[src/rtl/mips_cpu_mem_access.sv]
// Data-memory access stage: runs one load or store as an Avalon-MM master and stalls the core while busy.
// Loads return the raw aligned word plus addr[1:0]; lane extraction happens in the regfile.
module mips_cpu_mem_access #(
   parameter int WAIT_TIMEOUT = 255
) (
   input  logic        clk,
   input  logic        rst,
   input  logic        start,
   input  logic [5:0]  opcode,
   input  logic [31:0] addr,
   input  logic [31:0] store_data,
   output logic        busy,
   output logic        done,
   output logic [31:0] load_data,
   output logic [1:0]  vaddr,
   output logic        misaligned,
   output logic        bus_err,
   output logic [31:0] avm_address,
   output logic        avm_read,
   output logic        avm_write,
   output logic [3:0]  avm_byteenable,
   output logic [31:0] avm_writedata,
   input  logic        avm_waitrequest,
   input  logic [31:0] avm_readdata
);

   localparam logic [5:0] OP_LB  = 6'b100000, OP_LH  = 6'b100001, OP_LW  = 6'b100011;
   localparam logic [5:0] OP_LHU = 6'b100101, OP_SB  = 6'b101000, OP_SH  = 6'b101001;
   localparam logic [5:0] OP_SW  = 6'b101011;

   localparam int CW = $clog2(WAIT_TIMEOUT + 2);
   localparam logic [CW-1:0] WAIT_LAST = (WAIT_TIMEOUT == 0) ? '0 : CW'(WAIT_TIMEOUT - 1);

   typedef enum logic [2:0] {IDLE, READ, READ_DATA, WRITE, FINISH} state_t;
   typedef enum logic [1:0] {RES_OK, RES_MIS, RES_ERR} res_t;

   state_t        state, state_n;
   res_t          res, res_n;
   logic [CW-1:0] wait_cnt, cnt_n;
   logic          is_load, is_store, fault, timeout_hit;
   logic          latch_req, latch_va, capture;
   logic [3:0]    be_n;
   logic [31:0]   wd_n;

   // lb..lwr occupy 100000-100110; 100111 is not a load
   assign is_load     = (opcode[5:3] == 3'b100) && (opcode[2:0] != 3'b111);
   assign is_store    = (opcode == OP_SB) || (opcode == OP_SH) || (opcode == OP_SW);
   assign timeout_hit = (WAIT_TIMEOUT != 0) && (wait_cnt == WAIT_LAST);

   always_comb begin
      fault = 1'b0;
      case (opcode)
         OP_LH, OP_LHU, OP_SH: fault = addr[0];
         OP_LW, OP_SW:         fault = |addr[1:0];
         default:              fault = 1'b0;
      endcase
   end

   always_comb begin
      be_n = 4'b1111;
      wd_n = '0;
      case (opcode)
         OP_SB: begin
            be_n = 4'b0001 << addr[1:0];
            wd_n = {4{store_data[7:0]}};
         end
         OP_SH: begin
            be_n = addr[1] ? 4'b1100 : 4'b0011;
            wd_n = {2{store_data[15:0]}};
         end
         OP_SW:   wd_n = store_data;
         default: ;
      endcase
   end

   always_ff @(posedge clk or posedge rst) begin
      if (rst) state <= IDLE;
      else     state <= state_n;
   end

   always_comb begin
      state_n    = state;
      res_n      = res;
      cnt_n      = wait_cnt;
      latch_req  = 1'b0;
      latch_va   = 1'b0;
      capture    = 1'b0;
      avm_read   = 1'b0;
      avm_write  = 1'b0;
      done       = 1'b0;
      misaligned = 1'b0;
      bus_err    = 1'b0;
      busy       = (state != IDLE);
      case (state)
         IDLE: begin
            cnt_n = '0;
            if (start && (is_load || is_store)) begin
               latch_va = 1'b1;
               if (fault) begin
                  state_n = FINISH;
                  res_n   = RES_MIS;
               end else begin
                  state_n   = is_load ? READ : WRITE;
                  res_n     = RES_OK;
                  latch_req = 1'b1;
               end
            end
         end
         READ, WRITE: begin
            avm_read  = (state == READ);
            avm_write = (state == WRITE);
            if (!avm_waitrequest) begin
               state_n = (state == READ) ? READ_DATA : FINISH;
               cnt_n   = '0;
            end else if (timeout_hit) begin
               // abandon the access; load_data keeps its previous value
               state_n = FINISH;
               res_n   = RES_ERR;
               cnt_n   = '0;
            end else begin
               cnt_n = wait_cnt + CW'(1);
            end
         end
         READ_DATA: begin
            capture = 1'b1;
            state_n = FINISH;
         end
         FINISH: begin
            done       = (res == RES_OK);
            misaligned = (res == RES_MIS);
            bus_err    = (res == RES_ERR);
            state_n    = IDLE;
         end
         default: state_n = IDLE;
      endcase
   end

   always_ff @(posedge clk or posedge rst) begin
      if (rst) begin
         res            <= RES_OK;
         wait_cnt       <= '0;
         load_data      <= '0;
         vaddr          <= '0;
         avm_address    <= '0;
         avm_byteenable <= '0;
         avm_writedata  <= '0;
      end else begin
         res      <= res_n;
         wait_cnt <= cnt_n;
         if (latch_va) vaddr <= addr[1:0];
         if (latch_req) begin
            avm_address    <= {addr[31:2], 2'b00};
            avm_byteenable <= be_n;
            avm_writedata  <= wd_n;
         end
         if (capture) load_data <= avm_readdata;
      end
   end

endmodule

[config.mk]
export PLATFORM = asap7
export DESIGN_NAME = mips_cpu_mem_access
export DESIGN_NICKNAME = d
export VERILOG_FILES = /design/src/rtl/mips_cpu_mem_access.sv
export SDC_FILE = /design/constraint.sdc
export NUM_CORES = 1
export LEC_CHECK = 0
export CAP_MARGIN = 5
export CORE_MARGIN = 2
export CORE_UTILIZATION = 38
export CORNER = BC
export DETAILED_ROUTE_END_ITERATION = 7
export DONT_BUFFER_PORTS = 1
export GPL_ROUTABILITY_DRIVEN = 0
export SETUP_SLACK_MARGIN = 2.0
export SYNTH_ARGS = -nofsm -noshare
export SYNTH_HDL_FRONTEND = slang
export SYNTH_SLANG_ARGS = --single-unit
export TNS_END_PERCENT = 100
[constraint.sdc]
# times in ps, capacitances in fF
create_clock -name clk -period 500 [get_ports clk]
set_input_delay 75 -clock clk [delete_from_list [all_inputs] [get_ports clk]]
set_output_delay 75 -clock clk [all_outputs]
set_load 2 [all_outputs]
==> results of run 1 <==
## final cells by class
cell class | count | area, sq um
sequential | 114 | 43.22
clock buffer | 17 | 3.368
multi-input combinational | 345 | 33.99
tie | 116 | 5.074
tap | 108 | 3.149
fill | 1101 | 120.7
clock inverter | 15 | 2.143
inverter | 118 | 5.190
timing repair buffer | 4 | 0.4666
## routing by layer
metal	vias up	wire, um
M1	2076	-
M4	129	411
M3	506	866
M2	3132	748
M7	-	0
M6	0	0
M5	0	192
## power groups by stage
stage          clock (mW)  combinational, mW  sequential, mW
2_1_floorplan           0              0.502           0.621
3_3_place_gp            0              0.551           0.627
3_5_place_dp            0              0.556           0.628
4_1_cts             0.396              0.558           0.621
5_1_grt             0.408              0.582           0.628
6_report            0.390              0.550           0.620
## metrics by stage
step / hold WS, ps / util / area, sq um / power [mW]
3_3_place_gp: 47.85 / 0.4191 / 91.08 / 1.178
3_5_place_dp: 47.70 / 0.4191 / 91.08 / 1.183
4_1_cts: 12.79 / 0.4445 / 96.59 / 1.575
2_1_floorplan: 46.88 / - / 90.51 / 1.123
5_1_grt: 9.791 / 0.4445 / 96.59 / 1.618
6_report: 13.99 / 0.4445 / 96.59 / 1.561
## kinds of logic after synthesis
| kind of cell | Yosys count |
|---|---|
| AO/OA/AOI/OAI | 171 |
| AND/OR/NAND/NOR | 170 |
| buffers and inverters | 157 |
| flip-flops | 114 |
| XOR/XNOR | 4 |
| other | 2 |
## Yosys cell counts
master	number	area share
INVx1	117	0.060
DFFASRHQNx1	114	0.51
OA21x2	105	0.13
OR3x1	50	0.051
NAND2x1	44	0.045
AND2x2	40	0.041
BUFx2	31	0.026
AO21x1	28	0.029
AO22x1	17	0.026
AOI21x1	10	0.014
AND3x1	9	0.0092
BUFx3	6	0.0061
OR2x2	6	0.0061
OR4x1	6	0.0072
AND4x1	5	0.0060
OAI21x1	5	0.0068
NOR2x1	4	0.0041
OR5x1	3	0.0041
XOR2x2	3	0.0056
AO211x2	2	0.0055
BUFx6f	2	0.0034
OA211x2	2	0.0027
AND3x2	1	0.0012
AND5x1	1	0.0014
AO221x1	1	0.0017
AO32x1	1	0.0014
INVx2	1	0.00068
NOR2x2	1	0.0017
TIEHIx1	1	0.00051
TIELOx1	1	0.00051
XNOR2x2	1	0.0019
## critical path, stage by stage (launching register included)
cell and delay, ps:
DFFASRHQNx1 54, INVx1 25, OR3x2 80, NAND2x1 34, OA21x2 20
## registers in the layout, indices dropped and copies added, names as in the netlist
name and count:
vaddr 2, res 2, state 3, avm_address 30, wait_cnt 9, avm_writedata 32
load_data 32, avm_byteenable 4
## cell usage in the layout, fill, tap and decap left out, types with 2 or more instances in the layout
cell / synthesis / routed
INVx1: 117 / 116
DFFASRHQNx1: 114 / 114
TIEHIx1: 1 / 114
OA21x2: 105 / 105
OR3x1: 50 / 49
NAND2x1: 44 / 44
AND2x2: 40 / 40
AO21x1: 28 / 28
AO22x1: 17 / 17
BUFx10: 0 / 16
AOI21x1: 10 / 10
AND3x1: 9 / 9
INVx5: 0 / 7
OR4x1: 6 / 6
OR2x2: 6 / 6
OAI21x1: 5 / 5
AND4x1: 5 / 5
NOR2x1: 4 / 4
INVx3: 0 / 4
OR5x1: 3 / 3
XOR2x2: 3 / 3
CKINVDCx6p67: 0 / 3
OA211x2: 2 / 2
INVx2: 1 / 2
AO211x2: 2 / 2
TIELOx1: 1 / 2
BUFx6f: 2 / 2
BUFx3: 6 / 2
## path summary, 6_finish.rpt
| check | start | to | slack, ps | cells past startpoint |
|---|---|---|---|---|
| max in group asynchronous | rst | avm_address[27] | 336 | 2 |
| worst max-delay path | state[2] | load_data[24] | 229 | 4 |
| worst min-delay path | avm_readdata[16] | load_data[16] | 14 | 1 |
| min in group asynchronous | rst | load_data[16] | 28 | 1 |
| worst min register to register | load_data[27] | load_data[27] | 48 | 2 |
| worst max register to register | state[2] | load_data[24] | 229 | 4 |
==> reports/results.txt, run 1 <==
Outcome = finished clean
RSZ-0062 raised after global routing = no
Maximum vdd ir drop = 3.857 mV
Final HPWL DP = 1.674 mm
Initial Utilization = 0.3936
Worst-Skew Late Latency = 62 ps
Netlist cell types = 31
Antenna-violating nets left = 0
Ant diodes = 0
CTS root buffer = BUFx4
Post-synthesis compound-gate area fraction = 0.2117
Largest net degree at the start of global routing = 72
Drt wl/cell = 2.650 um
Layout Cells excl Fill = 837
P_sw = 563.9 uW
Avg Inst Size Synth = 0.1384 sq um
I/O Buffers = 0
Reg power frac = 0.397
M3 Usage GRT = 0.1141
Yosys warning count = 1
First-pass GRT wire length = 3.228 mm
Pre-CTS setup slack = 221.1 ps
P_leak = 44.95 nW
Die ar. = 361.1 sq um
CTS clock-pin slew for the worst setup and hold paths = 13 ps
Drt drc = 0
Final wirelength = 2.218 mm
CP startpoint kind = flop
Final WS setup = 229.2 ps
Core Area = 217.3 sq um
Clk_skew = 4.749 ps
Int Pwr = 996.9 uW
Share of post-route cells with drive strength above 1 = 0.2743
H-tree depth = 4
Max Slew Vio Count = 0
Vias per inst = 6.981
Placed cell count = 805
Worst EP arrival = 318 ps
Normalized max-slew margin = 0.2266
M2 usage = 0.1499
Setup bufs post-CTS = 0
CP endpoint kind = flop
Die Y = 19.00 um
CP Class = reg2reg
Synth Instances = 618
Total GRT Usage = 0.07191
Longest Clk Path Bufs = 2
PwrDens = 16160 nW/um^2
# IOs = 214
CP Max Fanout = 64
Post-synthesis sequential area ratio = 0.5053
Max-Cap Viols = 0
Fin crit share = 0.5417
Worst slew pin tran = 247.5 ps
CTS Buf Count = 17
First DRT Iteration DRCs = 152
Clock Power Share = 0.250
Main combinational cell family by area after synthesis = compound AO/OA/AOI/OAI gates
M4 GRT Util = 0.05976
DR pass1 iterations = 4
TritonCTS Sinks = 114
TritonCTS clock tree = done
Area growth syn-to-layout = 12.94%
Vias = 5843
Final hold violation count = 0
Post-Syn Area = 85.53 sq um
Die width = 19.00 um
FF+latch count, synth = 114
Sw frac = 0.3613
Post-synthesis adder-cell area fraction = 0
Min cycle time layout = 270.8 ps
XOR/XNOR share of the synthesized area = 0.007501
Worst Hold Class = in2reg
Combinational power share = 0.353
NumNets Final = 822
Setup violators final = 0
Required time worst endpoint = 547 ps
GRT busiest layer = M2
Synthesized-area fraction occupied by and/or/nand/nor cells = 0.1780
Total congestion overflow = 0
Total negative slack = 0 ps
Floorplan row count = 54
# hold bufs at CTS = 0
Vias in the first global route = 5262
Post-cts gate resize count = 0
Fmax = 3692 MHz
No activity file was read; power rests on OpenSTA's default activity.
==> inputs of run 2 (changes only) <==
- clock period: 500 -> 230 ps (I/O delays scaled with it)
==> reports/results.txt, run 2 (synthesis gave the netlist of run 1 again) <==
Outcome = finished clean (unchanged)
CP startpoint kind = flop (unchanged)
TritonCTS clock tree = done (unchanged)
CP endpoint kind = flop (unchanged)
CTS root buffer = BUFx4 (unchanged)
CP Max Fanout = 28 (was 64)
DR pass1 iterations = 4 (unchanged)
Drt wl/cell = 2.354 um (was 2.650 um)
H-tree depth = 4 (unchanged)
Area growth syn-to-layout = 31.16% (was 12.94%)
Core Area = 217.3 sq um (unchanged)
Layout Cells excl Fill = 1049 (was 837)
First-pass GRT wire length = 3.630 mm (was 3.228 mm)
Ant diodes = 0 (unchanged)
Worst Hold Margin = 2.997 ps (was 13.99 ps)
Clock Power Share = 0.235 (was 0.250)
CP cell instances = AND3x2, INVx2, AO211x2, BUFx3, OA21x2, AOI21x1, BUFx2 (was INVx1, OR3x2, NAND2x1, OA21x2)
Fillers = 1068 (was 1101)
Reg power frac = 0.366 (was 0.397)
Maximum vdd ir drop = 8.422 mV (was 3.857 mV)
Setup violators final = 0 (unchanged)
PwrDens = 32840 nW/um^2 (was 16160 nW/um^2)
Critical Path Slowest Stage Cell = DFFASRHQNx1 (was OR3x2)
Clk_skew = 3.226 ps (was 4.749 ps)
Die width = 19.00 um (unchanged)
Worst slew pin tran = 109.2 ps (was 247.5 ps)
CTS Buf Count = 17 (unchanged)
CP Class = reg2reg (unchanged)
P_leak = 57.56 nW (was 44.95 nW)
WL M3 = 1.141 mm (was 866 um)
Total GRT Usage = 0.07918 (was 0.07191)
Tot Pwr = 3.684 mW (was 1.561 mW)
Longest Clk Path Bufs = 2 (unchanged)
Required time worst endpoint = 277 ps (was 547 ps)
Worst Hold Class = in2reg (unchanged)
Placed inst area = 92.48 sq um (was 91.08 sq um)
CP peak stage delay = 56 ps (was 80 ps)
Drt drc = 0 (unchanged)
I/O Buffers = 0 (unchanged)
Total congestion overflow = 0 (unchanged)
DR WL M4 = 353 um (was 411 um)
Sw frac = 0.3515 (was 0.3613)
TritonCTS Sinks = 114 (unchanged)
Vias per inst = 6.573 (was 6.981)
# IOs = 214 (unchanged)
Die ar. = 361.1 sq um (unchanged)
First DRT Iteration DRCs = 179 (was 152)
RSZ-0062 raised after global routing = no (unchanged)
Post-route M2 wirelength = 822 um (was 748 um)
Vias in the first global route = 6353 (was 5262)
Placed cell count = 819 (was 805)
Fin crit share = 0.9622 (was 0.5417)
Normalized max-slew margin = 0.6589 (was 0.2266)
Combinational power share = 0.399 (was 0.353)
Final wirelength = 2.469 mm (was 2.218 mm)
Vias = 6895 (was 5843)
Fmax = 4519 MHz (was 3692 MHz)
Largest net degree at the start of global routing = 50 (was 72)
Total negative slack = 0 ps (unchanged)
Die Y = 19.00 um (unchanged)
Fin area = 112.2 sq um (was 96.59 sq um)
Int Pwr = 2.389 mW (was 996.9 uW)
Worst-Skew Late Latency = 61 ps (was 62 ps)
CTS clock-pin slew for the worst setup and hold paths = 11 ps (was 13 ps)
P_sw = 1.295 mW (was 563.9 uW)
Final HPWL DP = 1.757 mm (was 1.674 mm)
Max Slew Vio Count = 0 (unchanged)
Worst EP arrival = 268 ps (was 318 ps)
Most common cell after layout, fill and taps aside = BUFx2 (was INVx1)
Final hold violation count = 0 (unchanged)
Most frequent cells in the layout = BUFx2, INVx1, DFFASRHQNx1, TIEHIx1, OA21x2 (was INVx1, DFFASRHQNx1, TIEHIx1, OA21x2, OR3x1)
Initial Utilization = 0.3936 (unchanged)
Share of post-route cells with drive strength above 1 = 0.4389 (was 0.2743)
Floorplan row count = 54 (unchanged)
NumNets Final = 1034 (was 822)
Max-Cap Viols = 0 (unchanged)
Highest routed metal layer = M5 (unchanged)
Antenna-violating nets left = 0 (unchanged)
Min cycle time layout = 221.3 ps (was 270.8 ps)
Largest regs = avm_writedata (32), load_data (32), avm_address (30) (unchanged)
-- run 2: cell count changes in the layout (fill, tap and decap cells not counted), sizes merged --
cell | previous run | this run
CKINVDC | 3 | 1
BUF | 21 | 235
-- run 2: what timing repair did --
action,CTS,global route
hold buffers,171,25
setup buffers,0,2
hold endpoints to repair,108,25
pin swaps,0,0
endpoints found under the setup margin,3,3
resized for setup,1,0
-- run 2: worst paths after layout --
check / to / startpoint / cells after the start / slack, ps
hold / removal: avm_address[29] / addr[29] / 3 / 3
setup / recovery: avm_writedata[4] / state[2] / 7 / 9
max in group asynchronous: avm_byteenable[0] / rst / 4 / 185
min in group asynchronous: load_data[28] / rst / 4 / 4
setup reg to reg: avm_writedata[4] / state[2] / 7 / 9
hold reg to reg: wait_cnt[7] / wait_cnt[7] / 2 / 52
-- run 2: power by group through the flow --
stage               sequential [mW]  combinational [mW]  clock [mW]
CTS                            1.35                1.45       0.878
global route                   1.36                1.54       0.905
global placement               1.36                1.22           0
floorplan                      1.34                1.09           0
finish                         1.35                1.47       0.868
detailed placement             1.36                1.23           0
-- run 2: stage by stage --
stage,setup slack [ps],util
2_1_floorplan,34.07,-
4_1_cts,6.894,0.5070
3_3_place_gp,27.46,0.4256
6_report,8.694,0.5162
3_5_place_dp,25.20,0.4256
5_1_grt,2.180,0.5162
-- run 2: final cells by class --
type | count | area, sq um | area share
timing repair buffer | 216 | 16.33 | 0.1456
tap | 108 | 3.149 | 0.02807
inverter | 118 | 5.205 | 0.04640
clock buffer | 19 | 3.776 | 0.03366
sequential | 114 | 43.22 | 0.3852
clock inverter | 13 | 1.443 | 0.01287
tie | 116 | 5.074 | 0.04523
multi-input combinational | 345 | 33.99 | 0.3030
-- run 2: critical path, delay by kind of cell (launching register included) --
kind            cells  cell delay, ps
simple gates        1              33
compound gates      3              59
buf+inv             3              50
flops               1              56
-- run 2: routing by layer --
metal	vias up	track usage
M7	-	0
M4	124	0.04693
M2	3731	0.1590
M1	2500	-
M3	540	0.1528
M5	0	0.03185
M6	0	0
==> inputs of run 3 (changes only) <==
- CORE_UTILIZATION: 38 -> 40
- SETUP_SLACK_MARGIN: 2.0 -> 40.0
==> reports/results.txt, run 3 (synthesis gave the netlist of run 1 again) <==
Layout Cells excl Fill = 1070 (was 1049)
Total GRT Usage = 0.08643 (was 0.07918)
Sw frac = 0.3418 (was 0.3515)
# IOs = 214 (unchanged)
Drt wl/cell = 2.448 um (was 2.354 um)
Final hold violation count = 0 (unchanged)
Ant diodes = 0 (unchanged)
Register Area = 43.22 sq um (unchanged)
TritonCTS Sinks = 114 (unchanged)
Antenna-violating nets left = 0 (unchanged)
CP peak stage delay = 46 ps (was 56 ps)
Required time worst endpoint = 280 ps (was 277 ps)
Fin crit share = 0.8741 (was 0.9622)
Die Y = 18.62 um (was 19.00 um)
Tot Pwr = 3.714 mW (was 3.684 mW)
CP endpoint kind = flop (unchanged)
Area growth syn-to-layout = 36.72% (was 31.16%)
CTS root buffer = BUFx4 (unchanged)
Largest regs = avm_writedata (32), load_data (32), avm_address (30) (unchanged)
Int Pwr = 2.444 mW (was 2.389 mW)
Worst Hold Class = in2reg (unchanged)
Longest Clk Path Bufs = 2 (unchanged)
Worst-Skew Late Latency = 62 ps (was 61 ps)
Final HPWL DP = 1.727 mm (was 1.757 mm)
RSZ-0062 raised after global routing = yes (was no)
First-pass GRT wire length = 3.749 mm (was 3.630 mm)
Fillers = 968 (was 1068)
Clk_skew = 4.662 ps (was 3.226 ps)
Placed cell count = 816 (was 819)
Combinational power share = 0.385 (was 0.399)
CP startpoint kind = flop (unchanged)
Vias = 7180 (was 6895)
Reg power frac = 0.362 (was 0.366)
CP Max Fanout = 15 (was 28)
First DRT Iteration DRCs = 140 (was 179)
Max Slew Vio Count = 0 (unchanged)
Most common cell after layout, fill and taps aside = BUFx2 (unchanged)
Die ar. = 346.8 sq um (was 361.1 sq um)
NumNets Final = 1057 (was 1034)
PwrDens = 31760 nW/um^2 (was 32840 nW/um^2)
Max-Cap Viols = 0 (unchanged)
Die width = 18.62 um (was 19.00 um)
Min cycle time layout = 201.0 ps (was 221.3 ps)
Most frequent cells in the layout = BUFx2, INVx1, DFFASRHQNx1, TIEHIx1, OA21x2 (unchanged)
P_leak = 63.89 nW (was 57.56 nW)
Floorplan row count = 53 (was 54)
Outcome = finished clean (unchanged)
Vias per inst = 6.710 (was 6.573)
Critical Path Slowest Stage Cell = DFFASRHQNx1 (unchanged)
Share of post-route cells with drive strength above 1 = 0.4564 (was 0.4389)
CP Class = reg2reg (unchanged)
P_sw = 1.269 mW (was 1.295 mW)
CP cell instances = BUFx3, AND3x4, INVx4, AO211x2, NOR2x2, BUFx4, OR2x2 (was AND3x2, INVx2, AO211x2, BUFx3, OA21x2, AOI21x1, BUFx2)
DR pass1 iterations = 4 (unchanged)
Final wirelength = 2.619 mm (was 2.469 mm)
Total congestion overflow = 0 (unchanged)
CTS Buf Count = 17 (unchanged)
Setup violators final = 0 (unchanged)
Area of the multi-input gates = 34.34 sq um (was 33.99 sq um)
Clock Power Share = 0.253 (was 0.235)
Worst EP arrival = 251 ps (was 268 ps)
Core Area = 207.9 sq um (was 217.3 sq um)
Normalized max-slew margin = 0.7359 (was 0.6589)
Initial Utilization = 0.4114 (was 0.3936)
Fmax = 4974 MHz (was 4519 MHz)
Maximum vdd ir drop = 7.858 mV (was 8.422 mV)
TritonCTS clock tree = done (unchanged)
I/O Buffers = 0 (unchanged)
CTS clock-pin slew for the worst setup and hold paths = 11 ps (about the same)
Worst slew pin tran = 84.51 ps (was 109.2 ps)
Drt drc = 0 (unchanged)
H-tree depth = 4 (unchanged)
Vias in the first global route = 6460 (was 6353)
Total negative slack = 0 ps (unchanged)
Largest net degree at the start of global routing = 35 (was 50)
run 3: cell types whose count changed in the layout (fill, tap and decap cells not counted), sizes merged:
cell and delta:
BUF +27, INV -4
run 3: layout make-up:
cell class	instances	area share
clock inverter	9	0.008479
tap	106	0.02643
tie	116	0.04339
sequential	114	0.3696
clock buffer	23	0.03978
timing repair buffer	239	0.1738
inverter	118	0.04489
multi-input combinational	345	0.2936
run 3: power by group through the flow:
stage | Sequential, mW | Clock [mW] | Combinational (mW)
global placement | 1.36 | 0 | 1.22
floorplan | 1.35 | 0 | 1.10
finish | 1.35 | 0.940 | 1.43
detailed placement | 1.36 | 0 | 1.24
global route | 1.36 | 0.974 | 1.50
CTS | 1.34 | 0.946 | 1.41
run 3: worst paths after layout:
path	slack, ps	to	cells after the start	startpoint
worst min register to register	49	load_data[27]	2	load_data[27]
worst min-delay path	3	state[2]	4	opcode[3]
max in group asynchronous	186	avm_address[12]	4	rst
min in group asynchronous	7	avm_address[6]	4	rst
worst max register to register	29	state[0]	7	state[2]
worst max-delay path	29	state[0]	7	state[2]
run 3: what timing repair did:
action | in CTS | in global routing
hold endpoints to repair | 107 | 20
hold buffers | 174 | 19
setup buffers | 14 | 4
endpoints found under the setup margin | 81 | 88
gates resized for setup | 26 | 17
cloned | 6 | 5
pin swaps | 11 | 4
run 3: critical path: cells and delay by family, from the launching register on:
family / cells / cell delay [ps]
simple gates: 3 / 58
flops: 1 / 46
buf+inv: 3 / 58
compound gates: 1 / 22
run 3: metrics by stage:
step | utilization | setup WS, ps | hold slack (ps) | area [sq um]
after detailed placement | 0.4457 | 23.89 | 39.61 | 92.64
after global placement | 0.4457 | 26.34 | 39.52 | 92.64
after CTS | 0.5488 | 29.05 | -0.7674 | 114.1
after floorplan | - | 39.98 | 38.41 | 90.72
after global routing | 0.5625 | 23.73 | 0.3815 | 116.9
final | 0.5625 | 28.95 | 2.868 | 116.9
run 3: routing by layer:
metal	wire length, um	vias up	global-route usage
M1	-	2546	-
M2	855	3834	0.1768
M3	1195	652	0.1640
M4	391	148	0.04924
M5	177	0	0.03754
M6	0	0	0
M7	0	-	0
